===== config.mk =====
export PLATFORM = ihp-sg13g2
export DESIGN_NAME = store_result_tx
export DESIGN_NICKNAME = d
export VERILOG_FILES = /design/src/rtl/store_result_tx.sv
export SDC_FILE = /design/constraint.sdc
export NUM_CORES = 1
export LEC_CHECK = 0
export BUFFER_PORTS_ARGS = -buffer_cell sg13g2_buf_2
export CAP_MARGIN = 20
export CORE_ASPECT_RATIO = 1.4
export CORE_MARGIN = 20
export CORE_UTILIZATION = 54
export CTS_CLUSTER_DIAMETER = 30
export DETAILED_ROUTE_END_ITERATION = 12
export PLACE_DENSITY = 0.75
export SYNTH_ARGS = -nofsm -noshare
export SYNTH_HDL_FRONTEND = slang
export SYNTH_SLANG_ARGS = --single-unit
export TNS_END_PERCENT = 50

===== constraint.sdc =====
create_clock -name clk -period 4.5 [get_ports clk]
set_input_delay 0.9 -clock clk [delete_from_list [all_inputs] [get_ports clk]]
set_output_delay 0.9 -clock clk [all_outputs]
set_load 0.005 [all_outputs]

===== src/rtl/store_result_tx.sv =====
// Snoops core store transactions, buffers captured words in a small FIFO and
// ships each word MSB-byte-first over a UART 8N1 line; the all-ones word ends the run.
module store_result_tx #(
    parameter int unsigned CLKS_PER_BIT = 434,
    parameter int unsigned DEPTH_LOG2   = 3,
    parameter bit          FILTER_EN    = 1'b0,
    parameter logic [31:0] RESULT_ADDR  = 32'h0000_0000
) (
    input  logic                  clk,
    input  logic                  nrst,
    input  logic [31:0]           data_addr,
    input  logic [31:0]           data_out,
    input  logic                  data_write,
    output logic                  tx,
    output logic                  busy,
    output logic                  done,
    output logic                  overflow,
    output logic [DEPTH_LOG2:0]   fifo_count
);
    localparam int unsigned        DEPTH    = 1 << DEPTH_LOG2;
    localparam int unsigned        CNT_W    = $clog2(CLKS_PER_BIT);
    localparam logic [DEPTH_LOG2:0] CNT_FULL = {1'b1, {DEPTH_LOG2{1'b0}}};
    localparam logic [31:0]        SENTINEL = 32'hFFFF_FFFF;

    typedef enum logic [1:0] {IDLE, START, DATA, STOP} state_t;

    state_t                 state, state_next;
    logic [CNT_W-1:0]       bit_cnt, bit_cnt_next;
    logic [2:0]             bit_idx, bit_idx_next;
    logic [1:0]             byte_idx, byte_idx_next;
    logic [31:0]            shreg, shreg_next;
    logic                   word_is_sent, word_is_sent_next;
    logic                   tx_next, done_set, tick;

    logic                   write_d, sentinel_seen;
    logic [31:0]            mem [DEPTH];
    logic [DEPTH_LOG2-1:0]  wr_ptr, rd_ptr;
    logic                   addr_ok, capture, full, pop, push, drop;

    // Capture on the rising edge of the store strobe only
    assign addr_ok = !FILTER_EN || (data_addr == RESULT_ADDR);
    assign capture = data_write && !write_d && addr_ok && !sentinel_seen;
    assign full    = (fifo_count == CNT_FULL);
    assign pop     = (state == IDLE) && (fifo_count != '0) && !done;
    assign push    = capture && (!full || pop);
    assign drop    = capture && full && !pop;
    assign tick    = (bit_cnt == CNT_W'(CLKS_PER_BIT - 1));

    always_ff @(posedge clk or negedge nrst) begin
        if (!nrst) begin
            write_d       <= 1'b0;
            sentinel_seen <= 1'b0;
            wr_ptr        <= '0;
            rd_ptr        <= '0;
            fifo_count    <= '0;
            overflow      <= 1'b0;
        end else begin
            write_d <= data_write;
            if (capture && (data_out == SENTINEL))
                sentinel_seen <= 1'b1;
            if (push)
                wr_ptr <= wr_ptr + 1'b1;
            if (pop)
                rd_ptr <= rd_ptr + 1'b1;
            case ({push, pop})
                2'b10:   fifo_count <= fifo_count + 1'b1;
                2'b01:   fifo_count <= fifo_count - 1'b1;
                default: fifo_count <= fifo_count;
            endcase
            if (drop)
                overflow <= 1'b1;
        end
    end

    always_ff @(posedge clk) begin
        if (push)
            mem[wr_ptr] <= data_out;
    end

    // Bit timer restarts on every state and bit boundary, so timing never drifts
    always_comb begin
        state_next        = state;
        bit_cnt_next      = bit_cnt + 1'b1;
        bit_idx_next      = bit_idx;
        byte_idx_next     = byte_idx;
        shreg_next        = shreg;
        word_is_sent_next = word_is_sent;
        done_set          = 1'b0;
        tx_next           = 1'b1;
        case (state)
            IDLE: begin
                bit_cnt_next = '0;
                if (pop) begin
                    shreg_next        = mem[rd_ptr];
                    word_is_sent_next = (mem[rd_ptr] == SENTINEL);
                    byte_idx_next     = 2'd0;
                    state_next        = START;
                end
            end
            START: begin
                if (tick) begin
                    bit_cnt_next = '0;
                    bit_idx_next = 3'd0;
                    state_next   = DATA;
                end
            end
            DATA: begin
                if (tick) begin
                    bit_cnt_next = '0;
                    if (bit_idx == 3'd7)
                        state_next = STOP;
                    else
                        bit_idx_next = bit_idx + 1'b1;
                end
            end
            STOP: begin
                if (tick) begin
                    bit_cnt_next = '0;
                    if (byte_idx != 2'd3) begin
                        byte_idx_next = byte_idx + 1'b1;
                        shreg_next    = {shreg[23:0], 8'h00};
                        state_next    = START;
                    end else begin
                        done_set   = word_is_sent;
                        state_next = IDLE;
                    end
                end
            end
            default: state_next = IDLE;
        endcase
        // Current byte always sits in the top 8 bits of the shift register
        case (state_next)
            START:   tx_next = 1'b0;
            DATA:    tx_next = shreg_next[{2'b11, bit_idx_next}];
            default: tx_next = 1'b1;
        endcase
    end

    always_ff @(posedge clk or negedge nrst) begin
        if (!nrst) begin
            state        <= IDLE;
            bit_cnt      <= '0;
            bit_idx      <= 3'd0;
            byte_idx     <= 2'd0;
            word_is_sent <= 1'b0;
            tx           <= 1'b1;
            busy         <= 1'b0;
            done         <= 1'b0;
        end else begin
            state        <= state_next;
            bit_cnt      <= bit_cnt_next;
            bit_idx      <= bit_idx_next;
            byte_idx     <= byte_idx_next;
            word_is_sent <= word_is_sent_next;
            tx           <= tx_next;
            busy         <= (state_next != IDLE);
            if (done_set)
                done <= 1'b1;
        end
    end

    always_ff @(posedge clk) begin
        shreg <= shreg_next;
    end

endmodule


# Yosys cells after proc, flatten, opt, wreduce, memory -nomap -nowiden

Memory sizes are Yosys's and may differ from the RTL's.
Cells that the tools add are included.
Widths: inputs -> output; s select.

RAM bits: 256
Bits in registers: 65
Memories kept: 1
Output and inout port bits: 8

Add/subtract/negate cells: 7
Reductions and logical operators: 22
Eq/ne operators: 16
Muxes and demuxes: 30
Magnitude comparators: 1

Memories:

| name | words | width | rd ports | clocked after Yosys merged registers in | wr ports | RTL line | text |
|---|---|---|---|---|---|---|---|
| mem  | 8     | 32    | 1        | 0                                       | 1        | 36       | `logic [31:0] mem [DEPTH];` |

Operator list:

| cell                 | number |
|---|---|
| $mux 32              | 3 |
| $eq 32x32->1 const B | 2 |
| $pmux 32 s2          | 1 |
| $pmux 9 s2           | 1 |
| $mux 2               | 8 |
| $add 3x1->3 const B  | 3 |
| $add 9x1->9 const B  | 1 |
| $eq 9x9->1 const B   | 1 |
| $mux 3               | 3 |
| $mux 9               | 1 |
| $eq 2x2->1 const B   | 4 |
| $logic_and 1x1->1    | 8 |
| $ne 2x2->1 const B   | 4 |
| $pmux 2 s4           | 1 |
| $pmux 4 s2           | 1 |
| $mux 1               | 7 |
| $eq 2x1->1 const B   | 3 |
| $lt 5x6->1 const B   | 1 |
| $pmux 3 s2           | 1 |
| $reduce_bool 2->1    | 3 |
| $logic_not 1->1      | 5 |
| $add 4x1->4 const B  | 1 |
| $eq 4x4->1 const B   | 1 |
| $pmux 2 s2           | 1 |
| other kinds (11)     | 11 |

# Logic depth before layout (Yosys ltp)

Gate-level depths: netlist (run 1).

Word-level depth: 8
Depth in mapped cells: 10
Mapped depth without buffers: 7

# Worst setup path after synthesis (run 1)

OpenSTA, ideal clock, no wires.

Kind: input to register
From: input data_write
To: memory mem[3][10]
Buffers on the path: 2
Arrival: 1.894 ns
Slack: 2.484 ns
Stages: 9
Cells stage by stage: inv_1 > nor3_2 > nand2b_1 > buf_2 > nor2_2 > nand2_2 > nor2_2 > buf_2 > mux2_1

Longest elaborated chain between the ends: 5

RTL lines:

| item                           | RTL line | text |
|---|---|---|
| start: declaration             | 13       | `input logic data_write,` |
| $logic_and 1x1->1 (2 in a row) | 42       | `assign capture = data_write && !write_d && addr_ok && !sentinel_seen;` |
| $logic_and 1x1->1              | 45       | `assign push = capture && (!full \|\| pop);` |
| $mux 1                         | 76       | `if (push)` |
| $mux 1 (implied by the code)   | 77       | `mem[wr_ptr] <= data_out;` |
| end: declaration               | 36       |  |

No other way between the ends.

# Final worst setup path (run 1)

From: input data_write
To: memory mem[4][3]

The elaborated chain is that of the path after synthesis.

==> results of run 1 <==
==> cells in the final DEF, fill, tap and decap left out, types with 3 or more instances in the layout <==
cell type / instances
inv_4: 4
nor2_2: 4
buf_2: 45
a21oi_1: 15
inv_1: 36
o21ai_1: 21
xor2_1: 5
and3_1: 3
nor4_1: 4
buf_8: 11
or3_2: 3
nand2_1: 70
tiehi: 288
xnor2_1: 12
buf_1: 110
buf_16: 98
a22oi_1: 17
mux2_1: 294
nand2b_1: 9
nor3_2: 3
nand4_1: 18
nor2_1: 17
nor3_1: 6
and2_1: 4
dfrbpq_1: 321
inv_2: 10
nand3_1: 21
mux4_1: 65
==> synthesized netlist by cell type <==
master	number	area, um2
and4_2	1	16.33
a21oi_1	15	136.1
buf_1	52	377.4
nor3_2	3	48.99
nand3b_1	1	12.70
a22oi_1	17	184.4
nor2_2	4	43.55
or2_2	1	10.89
inv_1	21	114.3
nor4_2	2	43.55
xnor2_1	12	174.2
or3_2	3	43.55
nor2_1	17	123.4
nand3_1	21	190.5
buf_8	4	94.35
or4_1	2	29.03
or2_1	2	18.14
nand2b_1	9	81.65
nor2b_1	1	9.072
mux2_1	294	5334
nor3_1	6	54.43
nor4_1	4	43.55
and3_1	3	38.10
a221oi_1	2	29.03
a21oi_2	1	14.52
o21ai_1	21	190.5
and2_1	4	36.29
a21o_1	2	25.40
dfrbpq_1	321	15730
nand4_1	18	196.0
nand2_1	70	508.0
and4_1	1	14.52
nand2_2	1	10.89
buf_4	5	72.58
xor2_1	5	72.58
tiehi	1	7.258
buf_2	44	399.2
mux4_1	65	2477
==> worst paths after layout <==
path / to / slack [ns] / cells after the start
worst max-delay path: mem[4][3] / 1.90 / 8
worst max register to register: mem[4][3] / 2.19 / 7
worst min-delay path: shreg[9] / 0.28 / 2
max in group asynchronous: bit_idx[0] / 3.09 / 4
min in group asynchronous: bit_cnt[0] / 0.72 / 1
worst min register to register: shreg[9] / 0.28 / 2
==> flip-flops by register name (all words and copies together) (netlist names) <==
signal	cells
sentinel_seen	1
mem	256
word_is_sent	1
done	1
bit_idx	3
rd_ptr	3
busy	1
bit_cnt	9
overflow	1
wr_ptr	3
shreg	32
byte_idx	2
write_d	1
fifo_count	4
tx	1
state	2
==> worst max-delay path: stages <==
cell	delay, ns
buf_2	0.05
inv_1	0.04
nor3_2	0.18
nand2b_1	0.22
nor4_2	0.58
buf_1	0.37
buf_1	0.32
mux2_1	0.23
==> per-stage QoR <==
stage | area [um2] | setup WS, ns | utilization | total power (W)
floorplan | 29080 | 2.484 | - | 0.008055
global placement | 29350 | 1.500 | 0.5965 | 0.008613
detailed placement | 29350 | 1.484 | 0.5965 | 0.008696
CTS | 34250 | 1.911 | 0.6961 | 0.01328
global route | 34250 | 1.797 | 0.6961 | 0.01366
finish | 34250 | 1.895 | 0.6961 | 0.01324
==> kinds of logic (layout without fill, tap and decap cells) <==
family	after synthesis	after routing	share of synthesized area
XOR/XNOR	17	17	0.009139
AO/OA/AOI/OAI	58	58	0.02148
buffers and inverters	126	314	0.03918
flip-flops	321	321	0.5824
multiplexers	359	359	0.2893
other	1	288	0.0002688
AND/OR/NAND/NOR	174	174	0.05826
==> layout make-up <==
type                            instances  area, um2  area share
Sequential cell                       321      15730      0.4591
Multi-Input combinational cell        608      10210      0.2981
Clock buffer                          109       4705      0.1374
Tie cell                              288       2090     0.06103
Timing Repair Buffer                  155       1207     0.03523
Clock inverter                         29      197.8    0.005774
Inverter                               21      114.3    0.003337
==> layer usage <==
layer	share of wire	vias to the layer above	GRT usage
Metal4	0.017	0	0.001546
Metal1	-	4760	-
Metal2	0.58	4231	0.2344
Metal5	0	-	0
Metal3	0.40	103	0.1285
==> power groups by stage <==
stage	Clock, W	Sequential [W]	Combinational, W
after CTS	0.00457	0.00610	0.00261
final	0.00456	0.00610	0.00258
after global placement	0	0.00608	0.00254
after global routing	0.00469	0.00620	0.00277
after detailed placement	0	0.00612	0.00258
after floorplan	0	0.00591	0.00215
==> impl_metrics.py, run 1 <==
metrics = {
    "finish": {
        "n_antenna_cell": 0,
        "final_layout_size_suffix_gt1_frac": 0.1202,
        "finalNonFillerCells": 1531,
        "nets": 1546,
        "nFillCells": 1994,
        "area_delta_synth_final_pct": 26.84,
    },
    "detailed_routing": {
        "routed_wl_um": 46390,
        "vias": 9094,
        "drc": 0,
        "via_per_inst": 5.940,
        "ant_nets": 0,
        "metal4_length_um": 774,
        "metal2Wirelength_um": 26840,
        "drt_iter0_drc": 438,
        "dr.pass1.iters": 4,
        "wl_per_cell_um": 30.30,
        "routed-wl-metal3_um": 18780,
    },
    "power": {
        "switching_share": 0.2020,
        "ir_drop_mv": 3.223,
        "power.internal_w": 0.01056,
        "p_clk_frac": 0.344,
        "switching_power_w": 0.002675,
        "p_leak_nw": 1236,
        "pwr-share-comb": 0.195,
        "pwr-share-seq": 0.460,
        "powerDensity_nw_per_um2": 386.5,
    },
    "critical_path": {
        "arrival_ns": 2.89,
        "reg2reg_from": "state[1]",
        "cp-end-kind": "flip-flop",
        "crit_start": "data_write",
        "start_kind": "input port",
        "cp.required_ns": 4.79,
        "crit_fanout": 8,
        "crit_type": "in -> reg",
    },
    "clock_tree": {
        "cts_setup_buffers": 0,
        "cts_tree": "done",
        "cts-htree-levels": 4,
        "cts_buffers": 84,
        "clkSlewWorstSetupHoldPaths_ns": 0.02,
        "clock_latency_ns": 0.42,
        "cts_root_buf": "buf_8",
        "clock_path_buffers": 3,
        "cts-hold-fix-buffers": 0,
        "clock-sinks": 321,
        "postCtsResizedCells": 0,
    },
    "global_routing": {
        "overflow": 0,
        "grt_pass1_vias": 9755,
        "grt_pass1_wl_um": 71160,
        "grt_usage": 0.08851,
        "antenna_found_initial": 0,
        "grt_max_degree": 17,
    },
    "placement": {
        "hpwl_um": 32620,
        "place.gp.congestion": 0.4807,
        "port_buffers": 42,
        "dp_cells": 1393,
    },
    "synthesis": {
        "synthCells": 1056,
        "synthDistinctLibCells": 38,
        "synth-seq-cells": 321,
        "ys.warnings.count": 1,
        "yosysSeqAreaShare": 0.5824,
        "syn_area_per_cell_um2": 25.57,
        "synth_area_um2": 27000,
    },
    "die": {
        "fp-row-count": 69,
        "die_h_um": 304.6,
        "die_x_um": 229.0,
        "nWellTaps": 0,
        "core_um2": 49200,
        "die_area_um2": 69750,
        "start_util": 0.5488,
        "io-pin-count": 75,
    },
    "timing": {
        "final_max_slew_viol_count": 0,
        "finalCritPeriodShare": 0.5788,
        "setup_viol_count_final": 0,
        "tightestPinTransition_ns": 0.6855,
        "hold_viol": 0,
        "fin_crit_ns": 2.605,
        "rsz0062_at_grt": "false",
        "finalSetupTns_ns": 0,
        "fin_hold_ws_ns": 0.2797,
        "relSlewSlack": 0.7266,
        "timing.fmax_ghz": 0.3839,
        "fin_skew_ns": 0.02359,
        "drv_fanout": 1,
    },
    "min_path": {
        "hold_class": "reg -> reg",
        "hp-start": "shreg[9]",
    },
    "job": {
        "maxCapViolations": 0,
    },
    "status": {
        "failed_checks": "fanout limit",
        "outcome": "finished with violations",
    },
}
Power figures use the tool's default switching activity.
==> run 2, diff against run 1 <==
Settings changed: PLACE_DENSITY 0.75 to 0.78.
Clock period 4.5 ns to 2.35 ns, I/O delays scaled along.
==> impl_metrics.py, run 2 (same netlist as run 1, synthesis figures left out) <==
metrics = {
    "global_routing": {
        "grt_max_degree": 17,
        "grtUsagemetal3": 0.1317,
        "grt_pass1_wl_um": 75480,
        "overflow": 0,
        "busiest_layer": "Metal2",
        "antenna_found_initial": 0,
        "grt_usage": 0.09408,
        "use_metal4": 0.002473,
        "gr-usage-metal2": 0.2543,
        "grt_pass1_vias": 10100,
    },
    "timing": {
        "drv_fanout": 1,
        "hold_viol": 0,
        "rsz0062_at_grt": "false",
        "layout_setup_ws_ns": 0.4174,
        "fin_crit_ns": 1.933,
        "fin_skew_ns": 0.007401,
        "final_max_slew_viol_count": 0,
        "relSlewSlack": 0.8085,
        "finalCritPeriodShare": 0.8224,
        "setup_viol_count_final": 0,
        "finalSetupTns_ns": 0,
        "timing.fmax_ghz": 0.5174,
        "tightestPinTransition_ns": 0.4801,
    },
    "detailed_routing": {
        "vias": 9492,
        "via_per_inst": 6.077,
        "dr.pass1.iters": 4,
        "ant_nets": 0,
        "metal2Wirelength_um": 28420,
        "metal4_length_um": 1566,
        "wl_per_cell_um": 31.54,
        "drt_iter0_drc": 515,
        "routed_wl_um": 49260,
        "drc": 0,
        "routed-wl-metal3_um": 19230,
    },
    "finish": {
        "largest_reg_flops": 256,
        "layout_commonest_cell": "dfrbpq_1",
        "top_register": "mem",
        "nFillCells": 1932,
        "n_antenna_cell": 0,
        "final_cell_mix": "dfrbpq_1 (321), mux2_1 (294), tiehi (288)",
        "final_layout_size_suffix_gt1_frac": 0.1434,
        "reg_top3": "mem x256, shreg x32, bit_cnt x9",
        "nets": 1570,
        "area_delta_synth_final_pct": 28.91,
    },
    "clock_tree": {
        "clkSlewWorstSetupHoldPaths_ns": 0.02,
        "clock_latency_ns": 0.40,
        "cts_tree": "done",
        "cts_root_buf": "buf_8",
        "clock_path_buffers": 3,
        "cts_setup_buffers": 0,
        "cts-htree-levels": 4,
        "postCtsResizedCells": 0,
        "cts-hold-fix-buffers": 0,
        "clock-sinks": 321,
        "cts_buffers": 84,
    },
    "critical_path": {
        "ff2ff_setup_slack_ns": 0.42,
        "crit_type": "reg -> reg",
        "cp.required_ns": 2.62,
        "r2r_cells": 8,
        "arrival_ns": 2.20,
        "reg2reg_from": "rd_ptr[1]",
        "crit_fanout": 8,
        "regToRegEndpoint": "word_is_sent",
        "start_kind": "flip-flop",
        "cp-end-kind": "flip-flop",
    },
    "die": {
        "fp-row-count": 69,
        "core_um2": 49200,
        "nWellTaps": 0,
        "die_h_um": 304.6,
        "io-pin-count": 75,
        "die_area_um2": 69750,
        "die_x_um": 229.0,
        "start_util": 0.5488,
    },
    "min_path": {
        "hp-start": "data_write",
        "hold-path-cell-count": 1,
        "hold_path_end": "write_d",
        "hold_class": "in -> reg",
    },
    "power": {
        "ir_drop_mv": 41.57,
        "powerDensity_nw_per_um2": 746.5,
        "total_power_w": 0.02599,
        "p_leak_nw": 1228,
    },
    "status": {
        "failed_checks": "fanout limit",
        "outcome": "finished with violations",
    },
    "placement": {
        "pre_cts_slack_ns": 0.2134,
        "hpwl_um": 33980,
        "port_buffers": 42,
        "place.gp.congestion": 0.4871,
    },
    "job": {
        "maxCapViolations": 0,
    },
}
## run 2: cell count changes in the layout (fill, tap and decap cells not counted), sizes merged
| cell | change |
|---|---|
| buf | +32 |
| inv | -1 |
## run 2: per-layer routing
metal	part of all wire	up-vias
Metal5	0.00087	-
Metal4	0.032	9
Metal3	0.39	205
Metal2	0.58	4471
Metal1	-	4807
## run 2: worst max-delay path: stages (launching register included)
cell	delay [ns]
dfrbpq_1	0.35
buf_1	0.22
buf_1	0.27
mux4_1	0.15
mux2_1	0.14
nand4_1	0.16
nor4_1	0.22
nand4_1	0.22
o21ai_1	0.07
## run 2: worst max path at each step
stage / from / to / slack [ns]
2_1_floorplan: data_write / mem[3][12] / 0.76
3_3_place_gp: data_write / mem[5][1] / 0.28
3_5_place_dp: data_write / mem[5][6] / 0.21
4_1_cts: rd_ptr[1] / word_is_sent / 0.44
5_1_grt: rd_ptr[1] / word_is_sent / 0.30
6_report: rd_ptr[1] / word_is_sent / 0.42
## run 2: per-stage QoR
step / util / cell area [um2] / std cells / hold slack, ns
after detailed placement: 0.6028 / 29660 / 1417 / 0.2748
final: 0.7075 / 34810 / 1562 / 0.1692
after CTS: 0.7075 / 34810 / 1562 / 0.1286
after global routing: 0.7075 / 34810 / 1562 / 0.1234
after floorplan: - / 29080 / 1343 / 0.2596
after global placement: 0.6028 / 29660 / 1417 / 0.2714
## run 2: final cells by class
type                    instances  area [um2]  area share
multi-input cells             608       10210      0.2934
inverters                      21       114.3    0.003284
tie cells                     288        2090     0.06005
clock inverters                28       212.3    0.006099
repair buffers                179        1519     0.04363
clock buffers                 117        4937      0.1418
flip-flops and latches        321       15730      0.4518
## run 2: power breakdown
| part | switching, W | internal [W] |
|---|---|---|
| clock network | 0.00239 | 0.00675 |
| logic | 0.00201 | 0.00311 |
| registers | 0.000972 | 0.0108 |
| total | 0.00537 | 0.0206 |
==> run 3, diff against run 2 <==
Clock period 2.35 ns to 1.6 ns, I/O delays scaled along.
==> impl_metrics.py, run 3 (same netlist as run 1, synthesis figures left out) <==
metrics = {
    "critical_path": {
        "cp_num_cells": 8,
        "start_kind": "flip-flop",
        "r2r_cells": 8,
        "crit_start": "rd_ptr[0]",
        "slowest_stage": "nand4_1",
        "crit_fanout": 7,
        "crit_type": "reg -> reg",
        "slowest_delay_ns": 0.22,
        "crit_buf_inv": 2,
        "arrival_ns": 1.86,
        "cp-end-kind": "flip-flop",
        "crit_top_cell": "nand4_1",
        "reg2reg_from": "rd_ptr[0]",
        "crit_chain": "buf_8 -> buf_4 -> mux4_1 -> mux2_1 -> nand4_1 -> nor4_1 -> nand4_1 -> o21ai_1",
        "critPathTopFamily": "simple AND/OR/NAND/NOR gates",
        "ff2ff_setup_slack_ns": 0.01,
        "regToRegEndpoint": "word_is_sent",
        "cp.required_ns": 1.87,
    },
    "clock_tree": {
        "cts_buffers": 87,
        "clock_latency_ns": 0.41,
        "clkSlewWorstSetupHoldPaths_ns": 0.02,
        "cts_root_buf": "buf_8",
        "cts_tree": "done",
        "clock-sinks": 321,
        "clock_path_buffers": 3,
        "cts-htree-levels": 4,
    },
    "finish": {
        "n_antenna_cell": 0,
        "largest_reg_flops": 256,
        "reg_top3": "mem x256, shreg x32, bit_cnt x9",
        "final_layout_size_suffix_gt1_frac": 0.1774,
        "area_delta_synth_final_pct": 32.18,
        "top_register": "mem",
        "final_cell_mix": "dfrbpq_1 (319), mux2_1 (293), tiehi (288)",
        "layout_commonest_cell": "dfrbpq_1",
        "nets": 1608,
    },
    "power": {
        "total_power_w": 0.03837,
        "powerDensity_nw_per_um2": 1075,
        "ir_drop_mv": 14.51,
        "p_leak_nw": 1196,
    },
    "die": {
        "io-pin-count": 75,
        "start_util": 0.5488,
        "core_um2": 49200,
        "die_h_um": 304.6,
        "die_area_um2": 69750,
        "nWellTaps": 0,
        "die_x_um": 229.0,
        "fp-row-count": 69,
    },
    "global_routing": {
        "grt_usage": 0.09488,
        "grt_pass1_vias": 10250,
        "overflow": 0,
        "grt_max_degree": 17,
        "grt_pass1_wl_um": 76140,
        "antenna_found_initial": 0,
    },
    "status": {
        "failed_checks": "fanout limit",
        "outcome": "finished with violations",
    },
    "timing": {
        "drv_fanout": 1,
        "timing.fmax_ghz": 0.6306,
        "final_max_slew_viol_count": 0,
        "tightestPinTransition_ns": 0.3222,
        "fin_skew_ns": 0.01512,
        "layout_setup_ws_ns": 0.01409,
        "setup_viol_count_final": 0,
        "finalCritPeriodShare": 0.9912,
        "finalSetupTns_ns": 0,
        "rsz0062_at_grt": "true",
        "hold_viol": 0,
        "fin_crit_ns": 1.586,
        "relSlewSlack": 0.8715,
    },
    "detailed_routing": {
        "drc": 0,
        "vias": 9542,
        "dr.pass1.iters": 4,
        "wl_per_cell_um": 31.20,
        "via_per_inst": 5.982,
        "routed_wl_um": 49760,
        "ant_nets": 0,
        "drt_iter0_drc": 549,
    },
    "placement": {
        "hpwl_um": 34000,
        "pre_cts_slack_ns": -0.1390,
        "port_buffers": 42,
        "place.gp.congestion": 0.4829,
    },
    "job": {
        "maxCapViolations": 0,
    },
    "min_path": {
        "hold_class": "in -> async",
    },
}
[run 3: worst max path at each step]
stage | to | slack (ns)
6_report | word_is_sent | 0.01
5_1_grt | word_is_sent | -0.05
4_1_cts | word_is_sent | 0.002
3_5_place_dp | word_is_sent | -0.14
3_3_place_gp | word_is_sent | -0.10
2_1_floorplan | tx | 0.08
[run 3: area by class of cell]
class,instances,area (um2)
multi-input combinational,608,10260
clock inverter,31,223.2
inverter,21,114.3
timing repair buffer,214,2457
tie,288,2090
sequential,321,15730
fill,1865,13510
clock buffer,112,4819
[run 3: power by group]
group / total (W) / internal (W) / switching [W]
registers: 0.0172 / 0.0158 / 0.00135
logic: 0.00804 / 0.00493 / 0.00311
clock network: 0.0132 / 0.00968 / 0.00348
total: 0.0384 / 0.0304 / 0.00794
[run 3: what timing repair did]
item	CTS	global route
hold buffers	1	0
gates cloned	0	0
pin swaps	2	8
resized for setup	12	16
setup buffers	1	3
endpoints found under the hold margin	1	0
endpoints found under the setup margin	22	100
[run 3: metal layers]
layer	vias up	wire length (um)	global-route usage
Metal3	198	19540	0.1350
Metal2	4457	28930	0.2551
Metal4	2	1272	0.001175
Metal1	4885	-	-
Metal5	-	19	0
[run 3: through the flow]
step | util | area [um2] | hold WS [ns] | std cells
finish | 0.7254 | 35690 | 0.1658 | 1595
global route | 0.7254 | 35690 | 0.1234 | 1595
CTS | 0.7236 | 35600 | 0.1182 | 1592
detailed placement | 0.6193 | 30470 | 0.2740 | 1447
global placement | 0.6193 | 30470 | 0.2704 | 1447
floorplan | - | 29080 | 0.2596 | 1343
